$ cat src/rtl/i2s_tx_if.sv
// i2s_tx_if: sample handshake and I2S pin bundle for the I2S transmitter.
interface i2s_tx_if #(
    parameter int b = 16
);
    logic [b-1:0] l;
    logic [b-1:0] r;
    logic in_valid;
    logic in_ready;
    logic sck;
    logic ws;
    logic sd;
    logic urun;
    modport master (output l, r, in_valid, input in_ready, sck, ws, sd, urun);
    modport slave (input l, r, in_valid, output in_ready, sck, ws, sd, urun);
endinterface

$ cat src/rtl/i2s_tx.sv
// i2s_tx: Philips-format I2S master transmitter with a one-pair holding buffer.
module i2s_tx #(
    parameter int b   = 16,
    parameter int div = 4
) (
    input logic     clk,
    input logic     rst_n,
    i2s_tx_if.slave bus
);
    localparam int pw = $clog2(2 * div);
    localparam int kw = $clog2(2 * b);
    localparam logic [pw-1:0] p_end = pw'(2 * div - 1);
    localparam logic [pw-1:0] p_mid = pw'(div - 1);
    localparam logic [kw-1:0] k_end = kw'(2 * b - 1);
    localparam logic [kw-1:0] k_right = kw'(b);
    logic [pw-1:0] p;
    logic [kw-1:0] k, k_next;
    logic full, period_end, frame_end, accept;
    logic [b-1:0] hold_l, hold_r;
    logic [2*b-1:0] fr;
    logic sck, ws, sd, urun;
    always_comb begin
        period_end = p == p_end;
        frame_end  = period_end && k == k_end;
        accept     = bus.in_valid && !full;
        k_next     = frame_end ? '0 : k + kw'(1);
    end
    // fr rotates one bit per period so that after 2b-1 rotations its MSB is the
    // previous right LSB, which is exactly what slot 0 of the next frame sends.
    always_ff @(posedge clk) begin
        if (!rst_n) begin
            p      <= '0;
            k      <= '0;
            full   <= 1'b0;
            hold_l <= '0;
            hold_r <= '0;
            fr     <= '0;
            sck    <= 1'b0;
            ws     <= 1'b0;
            sd     <= 1'b0;
            urun   <= 1'b0;
        end else begin
            p    <= period_end ? '0 : p + pw'(1);
            urun <= frame_end && !full;
            if (period_end) begin
                k   <= k_next;
                sck <= 1'b0;
                ws  <= k_next >= k_right;
                sd  <= fr[2*b-1];
                fr  <= frame_end ? (full ? {hold_l, hold_r} : '0) : {fr[2*b-2:0], fr[2*b-1]};
            end else if (p == p_mid) begin
                sck <= 1'b1;
            end
            if (accept) begin
                hold_l <= bus.l;
                hold_r <= bus.r;
                full   <= 1'b1;
            end else if (frame_end) begin
                full <= 1'b0;
            end
        end
    end
    assign bus.in_ready = !full;
    assign bus.sck      = sck;
    assign bus.ws       = ws;
    assign bus.sd       = sd;
    assign bus.urun     = urun;
endmodule
$ cat src/flat_wrapper.sv
// flat-port wrapper written by rule: the top's interface ports become plain ports
module i2s_tx_flat 
#(
    parameter int b   = 16,
    parameter int div = 4
)
  (clk, rst_n, bus_l, bus_r, bus_in_valid, bus_in_ready, bus_sck, bus_ws, bus_sd, bus_urun);
  i2s_tx_if #(.b(b)) bus_i ();
  input logic clk;
  input logic rst_n;
  input wire logic [$bits(bus_i.l)-1:0] bus_l;
  input wire logic [$bits(bus_i.r)-1:0] bus_r;
  input wire logic [$bits(bus_i.in_valid)-1:0] bus_in_valid;
  output wire logic [$bits(bus_i.in_ready)-1:0] bus_in_ready;
  output wire logic [$bits(bus_i.sck)-1:0] bus_sck;
  output wire logic [$bits(bus_i.ws)-1:0] bus_ws;
  output wire logic [$bits(bus_i.sd)-1:0] bus_sd;
  output wire logic [$bits(bus_i.urun)-1:0] bus_urun;
  assign bus_i.l = bus_l;
  assign bus_i.r = bus_r;
  assign bus_i.in_valid = bus_in_valid;
  assign bus_in_ready = bus_i.in_ready;
  assign bus_sck = bus_i.sck;
  assign bus_ws = bus_i.ws;
  assign bus_sd = bus_i.sd;
  assign bus_urun = bus_i.urun;
  i2s_tx #(.b(b), .div(div)) u_core (.clk(clk), .rst_n(rst_n), .bus(bus_i));
endmodule
$ cat config.mk
export PLATFORM = asap7
export DESIGN_NAME = i2s_tx_flat
export DESIGN_NICKNAME = d
export VERILOG_FILES = /design/src/rtl/i2s_tx_if.sv /design/src/rtl/i2s_tx.sv /design/src/flat_wrapper.sv
export SDC_FILE = /design/constraint.sdc
export NUM_CORES = 1
export LEC_CHECK = 0
export BUFFER_PORTS_ARGS = -buffer_cell BUFx4_ASAP7_75t_R
export CORE_MARGIN = 0.75
export CORE_UTILIZATION = 40
export CORNER = BC
export CTS_CLUSTER_DIAMETER = 30
export DETAILED_ROUTE_END_ITERATION = 8
export PLACE_DENSITY = 0.65
export SKIP_LAST_GASP = 1
export SYNTH_ARGS = -nofsm -noshare
export SYNTH_HDL_FRONTEND = slang
export SYNTH_SLANG_ARGS = --single-unit
$ cat constraint.sdc
# times in ps, capacitances in fF
create_clock -name clk -period 410 [get_ports clk]
set_clock_uncertainty 5 [all_clocks]
set_input_delay 82 -clock clk [delete_from_list [all_inputs] [get_ports clk]]
set_output_delay 82 -clock clk [all_outputs]
set_load 2 [all_outputs]
$ cat asap7_excerpts/config.mk
# Excerpt of asap7/config.mk
# A value set with ?= is a default, which the design's own settings replace.
export DONT_USE_CELLS          = *x1p*_ASAP7* *xp*_ASAP7*
export DONT_USE_CELLS          += SDF* ICG*
export PLACE_DENSITY ?= 0.60
export MIN_ROUTING_LAYER       ?= M2
export MIN_CLK_ROUTING_LAYER   ?= M4
export MAX_ROUTING_LAYER       ?= M7
$ cat asap7_excerpts/tech.lef
# Excerpt of asap7/lef/asap7_tech_1x_201209.lef
LAYER M2
  TYPE ROUTING ;
  DIRECTION HORIZONTAL ;
  WIDTH 0.018 ;
  PITCH 0.045 0.036 ;
END M2
LAYER M3
  TYPE ROUTING ;
  DIRECTION VERTICAL ;
  PITCH 0.036 ;
  WIDTH 0.018 ;
END M3
LAYER M4
  TYPE ROUTING ;
  DIRECTION HORIZONTAL ;
  PITCH 0.048 ;
  WIDTH 0.024 ;
END M4
LAYER M5
  TYPE ROUTING ;
  DIRECTION VERTICAL ;
  PITCH 0.048 ;
  WIDTH 0.024 ;
END M5
LAYER M6
  TYPE ROUTING ;
  DIRECTION HORIZONTAL ;
  PITCH 0.064 ;
  WIDTH 0.032 ;
END M6
LAYER M7
  TYPE ROUTING ;
  DIRECTION VERTICAL ;
  PITCH 0.064 ;
  WIDTH 0.032 ;
  TYPE ROUTING ;
  DIRECTION VERTICAL ;
END M7
# Excerpt of asap7/lef/asap7sc7p5t_28_R_1x_220121a.lef
SITE asap7sc7p5t
  CLASS CORE ;
  SIZE 0.054 BY 0.270 ;
END asap7sc7p5t
$ cat asap7_excerpts/setRC.tcl
# Excerpt of asap7/setRC.tcl
# kohm/um and fF/um, for estimates until the routed wires are extracted.
set_layer_rc -layer M2 -resistance 4.62311E-02 -capacitance 1.84542E-01
set_layer_rc -layer M3 -resistance 3.63251E-02 -capacitance 1.53955E-01
set_layer_rc -layer M4 -resistance 2.03083E-02 -capacitance 1.89434E-01
set_layer_rc -layer M5 -resistance 1.93005E-02 -capacitance 1.71593E-01
set_layer_rc -layer M6 -resistance 1.18619E-02 -capacitance 1.76146E-01
set_layer_rc -layer M7 -resistance 1.25311E-02 -capacitance 1.47030E-01
set_wire_rc -signal -resistance 3.23151E-02 -capacitance 1.73323E-01
set_wire_rc -clock -resistance 5.13971E-02 -capacitance 1.44549E-01
$ cat asap7_excerpts/cells.lib
/* An excerpt, not the whole library; the values are those that the flow read. Cells: for some kinds
   of gate, the type with the most instances after synthesis (run 1). Some cells of the worst setup
   path after synthesis (run 1) are included. Delay tables are given for some arcs of that path, cut
   to the rows and columns near its slews and loads. Where several tables fit an arc's edges, the
   slowest sets its delay; tables that set no delay on this path are left out. Further tables are
   examples, with their first few index points only. All files have the units and conditions of the
   first. Everything else is left out. */
/* asap7/lib/NLDM/asap7sc7p5t_AO_RVT_FF_nldm_211120.lib.gz */
library (asap7sc7p5t_AO_RVT_FF_nldm_211120) {
  delay_model : table_lookup;
  capacitive_load_unit (1,ff);
  leakage_power_unit : "1pW";
  time_unit : "1ps";
  voltage_unit : "1V";
  nom_temperature : 0;
  nom_voltage : 0.77;
  operating_conditions (PVT_0P77V_0C) {
    process : 1;
    temperature : 0;
    voltage : 0.77;
  }
  lu_table_template (delay_template_7x7_x1) {
    variable_1 : input_net_transition;
    variable_2 : total_output_net_capacitance;
  }
  cell (AO221x2_ASAP7_75t_R) {
    area : 0.16038;
    pin (Y) {
      direction : output;
      function : "(A1 * A2) + (B1 * B2) + (C)";
      max_capacitance : 92.16;
      timing () {
        related_pin : "B2";
        timing_sense : positive_unate;
        timing_type : combinational;
        when : "(A1 * !A2 * B1 * !C)";
        cell_rise (delay_template_7x7_x1) {
          index_1 ("5, 10");
          index_2 ("1.44, 2.88, 5.76");
          values ( \
            "20.7179, 23.6642, 28.5271", \
            "21.6339, 24.5771, 29.4374" \
          );
        }
      }
    }
    pin (A1) {
      direction : input;
      capacitance : 0.523944;
    }
    pin (A2) {
      direction : input;
      capacitance : 0.489429;
    }
    pin (B1) {
      direction : input;
      capacitance : 0.570629;
    }
    pin (B2) {
      direction : input;
      capacitance : 0.537131;
    }
    pin (C) {
      direction : input;
      capacitance : 0.533998;
    }
  }
}
/* asap7/lib/NLDM/asap7sc7p5t_INVBUF_RVT_FF_nldm_220122.lib.gz */
library (asap7sc7p5t_INVBUF_RVT_FF_nldm_211120) {
  lu_table_template (delay_template_7x7_x1) {
    variable_1 : input_net_transition;
    variable_2 : total_output_net_capacitance;
  }
  cell (BUFx6f_ASAP7_75t_R) {
    area : 0.1458;
    pin (Y) {
      direction : output;
      function : "A";
      max_capacitance : 184.32;
      timing () {
        related_pin : "A";
        timing_sense : positive_unate;
        timing_type : combinational;
        cell_fall (delay_template_7x7_x1) {
          index_1 ("20, 40");
          index_2 ("2.88, 5.76, 11.52, 23.04");
          values ( \
            "16.4406, 18.0847, 20.795, 25.6444", \
            "20.8547, 22.59, 25.426, 30.38" \
          );
        }
      }
    }
    pin (A) {
      direction : input;
      capacitance : 1.33316;
    }
  }
  cell (INVx1_ASAP7_75t_R) {
    area : 0.04374;
    leakage_power () {
      value : 32.6162;
    }
    pin (Y) {
      direction : output;
      function : "!A";
      max_capacitance : 46.08;
    }
    pin (A) {
      direction : input;
      capacitance : 0.683716;
    }
  }
}
/* asap7/lib/NLDM/asap7sc7p5t_SIMPLE_RVT_FF_nldm_211120.lib.gz */
library (asap7sc7p5t_SIMPLE_RVT_FF_nldm_250407) {
  lu_table_template (delay_template_7x7) {
    variable_1 : input_net_transition;
    variable_2 : total_output_net_capacitance;
  }
  cell (AND3x1_ASAP7_75t_R) {
    area : 0.08748;
    cell_leakage_power : 64.4823;
    leakage_power () {
      value : 64.4823;
    }
    pin (Y) {
      direction : output;
      function : "(A * B * C)";
      max_capacitance : 46.08;
    }
    pin (A) {
      direction : input;
      capacitance : 0.653322;
    }
    pin (B) {
      direction : input;
      capacitance : 0.612447;
    }
    pin (C) {
      direction : input;
      capacitance : 0.645417;
    }
  }
  cell (NAND2x1_ASAP7_75t_R) {
    area : 0.08748;
    cell_leakage_power : 73.0228;
    leakage_power () {
      value : 73.0228;
    }
    pin (Y) {
      direction : output;
      function : "(!A) + (!B)";
      max_capacitance : 46.08;
    }
    pin (A) {
      direction : input;
      capacitance : 1.07898;
    }
    pin (B) {
      direction : input;
      capacitance : 1.08055;
    }
  }
  cell (NOR2x1_ASAP7_75t_R) {
    area : 0.08748;
    cell_leakage_power : 45.8729;
    leakage_power () {
      value : 45.8729;
    }
    pin (Y) {
      direction : output;
      function : "(!A * !B)";
      max_capacitance : 46.08;
      timing () {
        related_pin : "B";
        timing_sense : negative_unate;
        timing_type : combinational;
        cell_rise (delay_template_7x7) {
          index_1 ("5, 10, 20");
          index_2 ("0.72, 1.44");
          values ( \
            "5.97304, 7.93538", \
            "7.35075, 9.4301", \
            "9.11875, 11.9025" \
          );
        }
      }
    }
    pin (A) {
      direction : input;
      capacitance : 1.08944;
    }
    pin (B) {
      direction : input;
      capacitance : 1.10419;
    }
  }
  cell (OR4x2_ASAP7_75t_R) {
    area : 0.11664;
    pin (Y) {
      direction : output;
      function : "(A) + (B) + (C) + (D)";
      max_capacitance : 92.16;
      timing () {
        related_pin : "C";
        timing_sense : positive_unate;
        timing_type : combinational;
        cell_fall (delay_template_7x7) {
          index_1 ("5, 10, 20");
          index_2 ("2.88, 5.76");
          values ( \
            "34.4198, 39.6615", \
            "35.3186, 40.5636", \
            "37.0467, 42.2917" \
          );
        }
      }
    }
    pin (A) {
      direction : input;
      capacitance : 0.656953;
    }
    pin (B) {
      direction : input;
      capacitance : 0.61397;
    }
    pin (C) {
      direction : input;
      capacitance : 0.611683;
    }
    pin (D) {
      direction : input;
      capacitance : 0.629715;
    }
  }
}
/* asap7/lib/NLDM/asap7sc7p5t_SEQ_RVT_FF_nldm_220123.lib */
library (asap7sc7p5t_SEQ_RVT_FF_nldm_220123) {
  power_lut_template (passive_power_template_7x1) {
    variable_1 : input_transition_time;
  }
  cell (DFFHQNx1_ASAP7_75t_R) {
    area : 0.2916;
    leakage_power () {
      value : 150.698;
    }
    pin (QN) {
      direction : output;
      function : "IQN";
      max_capacitance : 46.08;
    }
    pin (CLK) {
      direction : input;
      capacitance : 0.52201;
      internal_power () {
        when : "(!D * !QN)";
        fall_power (passive_power_template_7x1) {
          index_1 ("5, 10");
          values ( \
            "0.729938, 0.724046" \
          );
        }
      }
    }
    pin (D) {
      direction : input;
      capacitance : 0.62135;
    }
    ff (IQN,IQNN) {
      clocked_on : "CLK";
      next_state : "!D";
    }
  }
}
Use of the excerpt's cells after synthesis (run 1)
Cells by type: DFFHQNx1 (number 76, area 22.162 sq um); INVx1 (number 39, area 1.706 sq um); NAND2x1 (number 38, area 3.324 sq um); AND3x1 (number 37, area 3.237 sq um); NOR2x1 (number 35, area 3.062 sq um); AO221x2 (number 30, area 4.811 sq um); BUFx6f (number 6, area 0.875 sq um); OR4x2 (number 1, area 0.117 sq um); types not in the excerpt (16) (number 75, area 7.727 sq um); total (number 337, area 47.020 sq um).

Cell delays on the worst setup path before layout (run 1)
Ideal clock, no wire load.

Path type: input to register. Arrival at the input port: 82.0 ps.

Arc by arc: INVx1 (arc A -> Y, transitions rise -> fall, input slew 0.0 ps, fanout 2, output load 1.70 fF, cell delay 5.4 ps); OR4x2 (arc C -> Y, transitions fall -> fall, input slew 8.9 ps, fanout 4, output load 5.09 fF, cell delay 39.2 ps); BUFx6f (arc A -> Y, transitions fall -> fall, input slew 21.9 ps, fanout 10, output load 11.02 fF, cell delay 21.0 ps); NOR2x1 (arc B -> Y, transitions fall -> rise, input slew 13.1 ps, fanout 1, output load 0.54 fF, cell delay 7.3 ps); AO221x2 (arc B2 -> Y, transitions rise -> rise, input slew 9.1 ps, fanout 1, output load 0.62 fF, cell delay 19.8 ps).

Arrival: 174.7 ps. Required time: 389.7 ps. Path slack: 215.1 ps.

==> results.tsv, run 1 <==
stage	metric	value	unit
cells_and_area	Reg area	22.16	um2
timing	Hold Fails Final Rpt	0	
drt	DRC	0	
timing	RSZ-0062 raised after global routing	false	
floorplanning	Initial Util	0.4135	
timing	min cycle time layout	234.0	ps
drt	DR vias/cell	6.805	
power	pwr/cell area	9649	mW/mm2
placed_design	Post-Place Setup Slack	128.6	ps
cells_and_area	post-layout util	0.4604	
timing	worst slew pin tran	171.5	ps
cts	clock latency at the later pin of the worst-skew pair	46	ps
synthesis	Synth Warn #	1	
power	Max VDD drop	0.002738	V
drt	wire per inst	1.699	um
cells_and_area	area occupied by multi-input gates	20.88	um2
cts	Root Driver	BUFx4	
drt	DR iter-0 viols	143	
cells_and_area	fin nets	397	
drt	number of detailed-route iterations in the first pass	4	
placed_design	Detail Placement HPWL	450.3	um
timing	max-slew violations	0	
drt	via count	3008	
synthesis	synth unique cells	24	
global_routing	vias in the first global route	2974	
drt	DRT Wirelength	751	um
timing	PnR worst setup slack	176.0	ps
cts	CTS tree	done	
cts	Clock transition at path regs	16	ps
critical_path	Worst setup EP type	flip-flop	
critical_path	CP Max Fanout	45	
cts	CTS buffer count	9	
critical_path	critical path type	in2reg	
power	leak pwr	30.68	nW
global_routing	first-pass GRT wire length	1276	um
synthesis	Avg Cell Area, Syn	0.1395	um2
cts	buffer depth of the longest clock path	2	
floorplanning	Die Height	12.34	um
synthesis	post-synthesis sequential area ratio	0.4713	
floorplanning	core area	113.7	um2
cells_and_area	Area growth, synth to finish	11.35	%
synthesis	Post-Syn Area	47.02	um2
timing	Fin Setup TNS	0	ps
cells_and_area	ant diodes	0	
cts	Sink Count	76	
global_routing	overflow left after global routing	0	
drt	top sig layer	M5	
drt	ANT nets after route	0	
timing	Final period util	0.5707	
cts	Setup Buffers After CTS	0	
placed_design	DP Cell Count	429	
drt	M4 wire length	47	um
critical_path	arrival time worst endpoint	265	ps
timing	Hold Slack	41.15	ps
placed_design	gpl congestion	0.5298	
placed_design	input/output buffers	39	
synthesis	Syn Nets	372	
cells_and_area	most frequent cells in the layout	DFFHQNx1 (76), BUFx4 (48), INVx1 (39)	
global_routing	Total GRT Usage	0.06504	
critical_path	Worst Path Required	441	ps
cells_and_area	layout cell share with drive strength beyond 1	0.3599	
global_routing	largest net degree at the start of global routing	66	
power	Tot Pwr	0.5052	mW
timing	Peak Freq	4274	MHz
floorplanning	Top Ports	40	
timing	worst slew margin relative to its limit	0.4641	
outcome	run status	completed	
cells_and_area	non-filler instance count after layout	442	
critical_path	CP startpoint kind	primary input	
timing	final setup fails	0	
drt	M3 wire len	360	um
placed_design	Post-DP Area	51.15	um2
min_path	HP Class	reg2reg	
synthesis	Synth Instances	337	
floorplanning	Horiz. Die Dim	12.34	um
cells_and_area	Filler cells	587	
cells_and_area	final instance area	52.36	um2
floorplanning	full die area	152.3	um2
drt	M2 Wirelength	312	um
cts	H-tree depth	3	
run	max cap viols	0	
synthesis	Seq cells post-synth	76	
cts	# resized after CTS	0	
cts	hold bufs inserted after CTS	0	
cells_and_area	commonest non-fill, non-tap cell in the layout	DFFHQNx1	
floorplanning	num rows	39	
## logic make-up (layout without fill, tap and decap cells)
family                 after synthesis  count (layout)  synth area share
AND/OR/NAND/NOR                    124             124            0.2350
flip-flops                          76              76            0.4713
AO/OA/AOI/OAI                       70              70            0.2009
buffers and inverters               65              92           0.08589
XOR/XNOR                             2               2          0.006822
## worst max-delay path: stages
cell     delay [ps]
BUFx4            33
INVx1            16
OR4x2            82
NOR2x1           16
AO221x2          22
## worst paths after layout
kind / start / endpoint / slack [ps] / cells past startpoint
worst max register to register: u_core.p[0] / u_core.fr[17] / 187 / 3
worst min register to register: u_core.fr[28] / u_core.fr[28] / 41 / 2
worst max-delay path: rst_n / u_core.fr[16] / 176 / 5
worst min-delay path: u_core.fr[28] / u_core.fr[28] / 41 / 2
## cells in the mapped netlist
library cell  number  area share
BUFx2             20       0.031
NOR2x1            35       0.065
OR4x2              1      0.0025
XOR2x2             2      0.0068
OR3x2              1      0.0022
NAND2x1           38       0.071
AND4x1             1      0.0022
DFFHQNx1          76        0.47
OR4x1              2      0.0043
AO21x1             2      0.0037
OAI21x1            1      0.0025
OA211x2           33       0.082
OR2x2              2      0.0037
OA21x2             2      0.0043
AO221x1            1      0.0031
AO22x2             1      0.0031
OR3x1              1      0.0019
AND2x2             4      0.0074
AND3x1            37       0.069
OR5x1              1      0.0025
INVx1             39       0.036
OR2x6              1      0.0037
AO221x2           30        0.10
BUFx6f             6       0.019
## state kept, by name (all words and copies together) (netlist names)
signal / count
u_core.p: 3
u_core.bus.sck: 1
u_core.full: 1
u_core.hold_l: 16
u_core.hold_r: 16
u_core.bus.urun: 1
u_core.bus.sd: 1
u_core.k: 4
u_core.bus.ws: 1
u_core.fr: 32
## report_power, final
part | switching [mW] | internal (mW) | leakage (nW)
logic | 0.0200 | 0.0295 | 17.4
registers | 0.0113 | 0.293 | 12.4
clock network | 0.0862 | 0.0649 | 0.859
total | 0.118 | 0.388 | 30.7
## final cells by class
type | instances | share of cell area
Sequential cell | 76 | 0.4233
Clock buffer | 13 | 0.02311
Multi-Input combinational cell | 196 | 0.3988
Timing Repair Buffer | 40 | 0.07881
Inverter | 39 | 0.03258
Tap cell | 78 | 0.04344
## routing by layer
| metal | vias up | track usage |
|---|---|---|
| M7 | - | 0 |
| M6 | 0 | 0 |
| M5 | 0 | 0.03151 |
| M4 | 35 | 0.01852 |
| M3 | 153 | 0.1266 |
| M2 | 1608 | 0.1427 |
| M1 | 1212 | - |
No activity file was read; power rests on OpenSTA's default activity.
==> run 2: changes to the inputs <==
- ABC_AREA: not set -> 1
- PLACE_DENSITY: 0.65 -> 0.64
- clock period: 410 -> 220 ps (I/O delays scaled with it)
==> run 2 against run 1 <==
Cell count grew 21%. Critical path depth shrank 4. Largest cell class is now multi-input combinational cells. Synthesized cell count grew 21%. Flip-flop and latch count is the same. Register-to-register slack lost 150 ps. Synthesized area grew 17%. Hold slack lost 27 ps. Count of clock-buffer cells in the layout grew 3. Global-route usage shrank 0.14 points. Wire length grew 12%. Clock power grew 140%. Critical endpoint is now bus_in_ready.
==> results.tsv, run 2 <==
stage	metric	value	unit	change
placed_design	input/output buffers	39		unchanged
drt	M3 wire len	364	um	+1.1%
synthesis	adder-cell share of the synthesized area	0		unchanged
floorplanning	full die area	174.4	um2	+14%
timing	Final period util	0.8301		
critical_path	arrival time worst endpoint	134	ps	-131 ps
floorplanning	core area	135.4	um2	+19%
drt	DRT Wirelength	838	um	+12%
timing	min cycle time layout	182.6	ps	
power	leak pwr	35.25	nW	+15%
cts	Root Driver	BUFx4		
critical_path	Worst Path Required	171	ps	-270 ps
synthesis	top_reg_cell synth	DFFHQNx1		
outcome	run status	completed		
cells_and_area	max reg flops	32		unchanged
drt	M4 wire length	47	um	unchanged
placed_design	Detail Placement HPWL	571.1	um	+27%
drt	number of detailed-route iterations in the first pass	3		-1
synthesis	leading area contributor after synthesis	DFFHQNx1		
drt	ANT nets after route	0		unchanged
min_path	HP Class	in2reg		
critical_path	critical path buffer and inverter count	1		-1
power	Tot Pwr	1.055	mW	+110%
synthesis	Seq cells post-synth	76		unchanged
synthesis	Synth Instances	409		+21%
synthesis	cell with the most instances after synthesis	DFFHQNx1		
cts	hold bufs inserted after CTS	0		unchanged
cells_and_area	Top reg by flops	u_core.fr		
synthesis	post-synth top area share	0.4043		-0.06706
cells_and_area	ant diodes	0		unchanged
synthesis	Synth area leaders	DFFHQNx1 (40%), OAI21x1 (13%), NAND2x1 (11%), AOI211x1 (9.9%), OA211x2 (7.0%)		
synthesis	Post-synth top cells	DFFHQNx1 (76), INVx1 (75), NAND2x1 (69)		
cts	H-tree depth	3		unchanged
critical_path	crit-path leading delay family	flip-flops		
synthesis	Avg Cell Area, Syn	0.1340	um2	-3.9%
floorplanning	Initial Util	0.4048		-0.008632
cells_and_area	layout cell share with drive strength beyond 1	0.2628		-0.09708
timing	worst slew margin relative to its limit	0.8214		+0.3573
cts	CTS tree	done		
synthesis	synth unique cells	27		+13%
critical_path	Crit path largest cell delay	56	ps	-26 ps
timing	max-slew violations	0		unchanged
global_routing	largest net degree at the start of global routing	34		-48%
cts	clock latency at the later pin of the worst-skew pair	48	ps	+3 ps
cells_and_area	fin nets	479		+21%
synthesis	Post-Syn Area	54.82	um2	+17%
timing	RSZ-0062 raised after global routing	false		
drt	wire per inst	1.566	um	-7.8%
run	max cap viols	0		unchanged
synthesis	asr flop ratio synth	0		unchanged
timing	Hold Fails Final Rpt	0		unchanged
timing	Fin Setup TNS	0	ps	unchanged
cts	buffer depth of the longest clock path	2		unchanged
drt	DR vias/cell	6.189		-9.1%
placed_design	gpl congestion	0.5015		-5.3%
cts	# resized after CTS	0		unchanged
critical_path	slowest CP cell	DFFHQNx1		
cells_and_area	biggest regs	u_core.fr (32), u_core.hold_l (16), u_core.hold_r (16)		
drt	via count	3311		+10%
global_routing	vias in the first global route	3336		+12%
critical_path	CP Max Fanout	6		-87%
critical_path	critical path type	reg2out		
synthesis	simple-gate area share of the yosys netlist	0.1569		-0.07812
cells_and_area	commonest non-fill, non-tap cell in the layout	DFFHQNx1		
cts	Setup Buffers After CTS	0		unchanged
drt	DR iter-0 viols	49		-66%
cts	CTS buffer count	9		unchanged
synthesis	main combinational cell family by area after synthesis	compound AO/OA/AOI/OAI gates		
cells_and_area	Area growth, synth to finish	13.22	%	
synthesis	post-synthesis compound-gate area fraction	0.3229		+0.1219
synthesis	post-synthesis sequential area ratio	0.4043		-0.06706
floorplanning	Top Ports	40		unchanged
cells_and_area	most frequent cells in the layout	DFFHQNx1 (76), INVx1 (75), NAND2x1 (68)		
cts	Clock transition at path regs	20	ps	+4 ps
floorplanning	Die Height	13.21	um	+7.0%
global_routing	Total GRT Usage	0.06360		-0.001431
cts	Sink Count	76		unchanged
global_routing	first-pass GRT wire length	1447	um	+13%
synthesis	Syn Nets	444		+19%
critical_path	CP Cell Sequence	BUFx4		
power	Max VDD drop	0.004220	V	+54%
global_routing	overflow left after global routing	0		unchanged
synthesis	XOR/XNOR Fraction of Synth Area	0		-0.006822
timing	final setup fails	0		unchanged
floorplanning	num rows	43		+10%
timing	worst slew pin tran	57.16	ps	-114.3 ps
power	pwr/cell area	16990	mW/mm2	+76%
cells_and_area	Filler cells	698		+19%
timing	Peak Freq	5476	MHz	
critical_path	Worst setup EP type	output port		
critical_path	CP startpoint kind	flip-flop		
synthesis	Synth Warn #	1		unchanged
drt	M2 Wirelength	403	um	+29%
floorplanning	Horiz. Die Dim	13.21	um	+7.0%
drt	DRC	0		unchanged
## run 2: cell types whose count changed after synthesis, sizes merged, moves of 31 or more
cell and change:
OAI21 +62, AO221 -31, AND3 -33, INV +39, NAND2 +32, AOI211 +31
## run 2: kinds of logic (layout without fill, tap and decap cells)
family	Yosys count	count (layout)
simple gates	89	89
flops	76	76
buf+inv	107	147
compound gates	137	137
## run 2: report_power, final
group	internal, mW	switching, mW
Combinational	0.0652	0.0660
Sequential	0.549	0.0189
Clock	0.178	0.177
## run 2: final timing paths
path	start	end	slack, ps	cells past startpoint
worst max-delay path	u_core.full	bus_in_ready	37	1
worst min-delay path	bus_l[1]	u_core.hold_l[1]	14	2
worst max register to register	u_core.k[3]	u_core.fr[9]	39	7
worst min register to register	u_core.k[3]	u_core.k[3]	37	1
## run 2: area by class of cell
cell class | count | area, um2 | share of cell area
multi-input cells | 226 | 26.36 | 0.4247
flip-flops and latches | 76 | 22.16 | 0.3571
repair buffers | 53 | 5.847 | 0.09420
inverters | 78 | 3.470 | 0.05591
well taps | 86 | 2.508 | 0.04040
clock buffers | 16 | 1.720 | 0.02772
## run 2: per-stage QoR
step                cell area [um2]  hold slack [ps]  utilization  instances  setup WS (ps)
floorplan                     54.82            35.04            -        409          50.74
global placement              60.35            36.38       0.4456        519          42.24
detailed placement            60.35            37.30       0.4456        519          39.94
CTS                           62.07            14.53       0.4583        535          35.14
global route                  62.07            11.13       0.4583        535          30.56
finish                        62.07            13.89       0.4583        535          37.39
## run 2: per-layer routing
metal / GRT usage / part of all wire
M2: 0.1569 / 0.48
M3: 0.1121 / 0.43
M4: 0.01931 / 0.056
M5: 0.02503 / 0.027
M6: 0 / 0
M7: 0 / 0
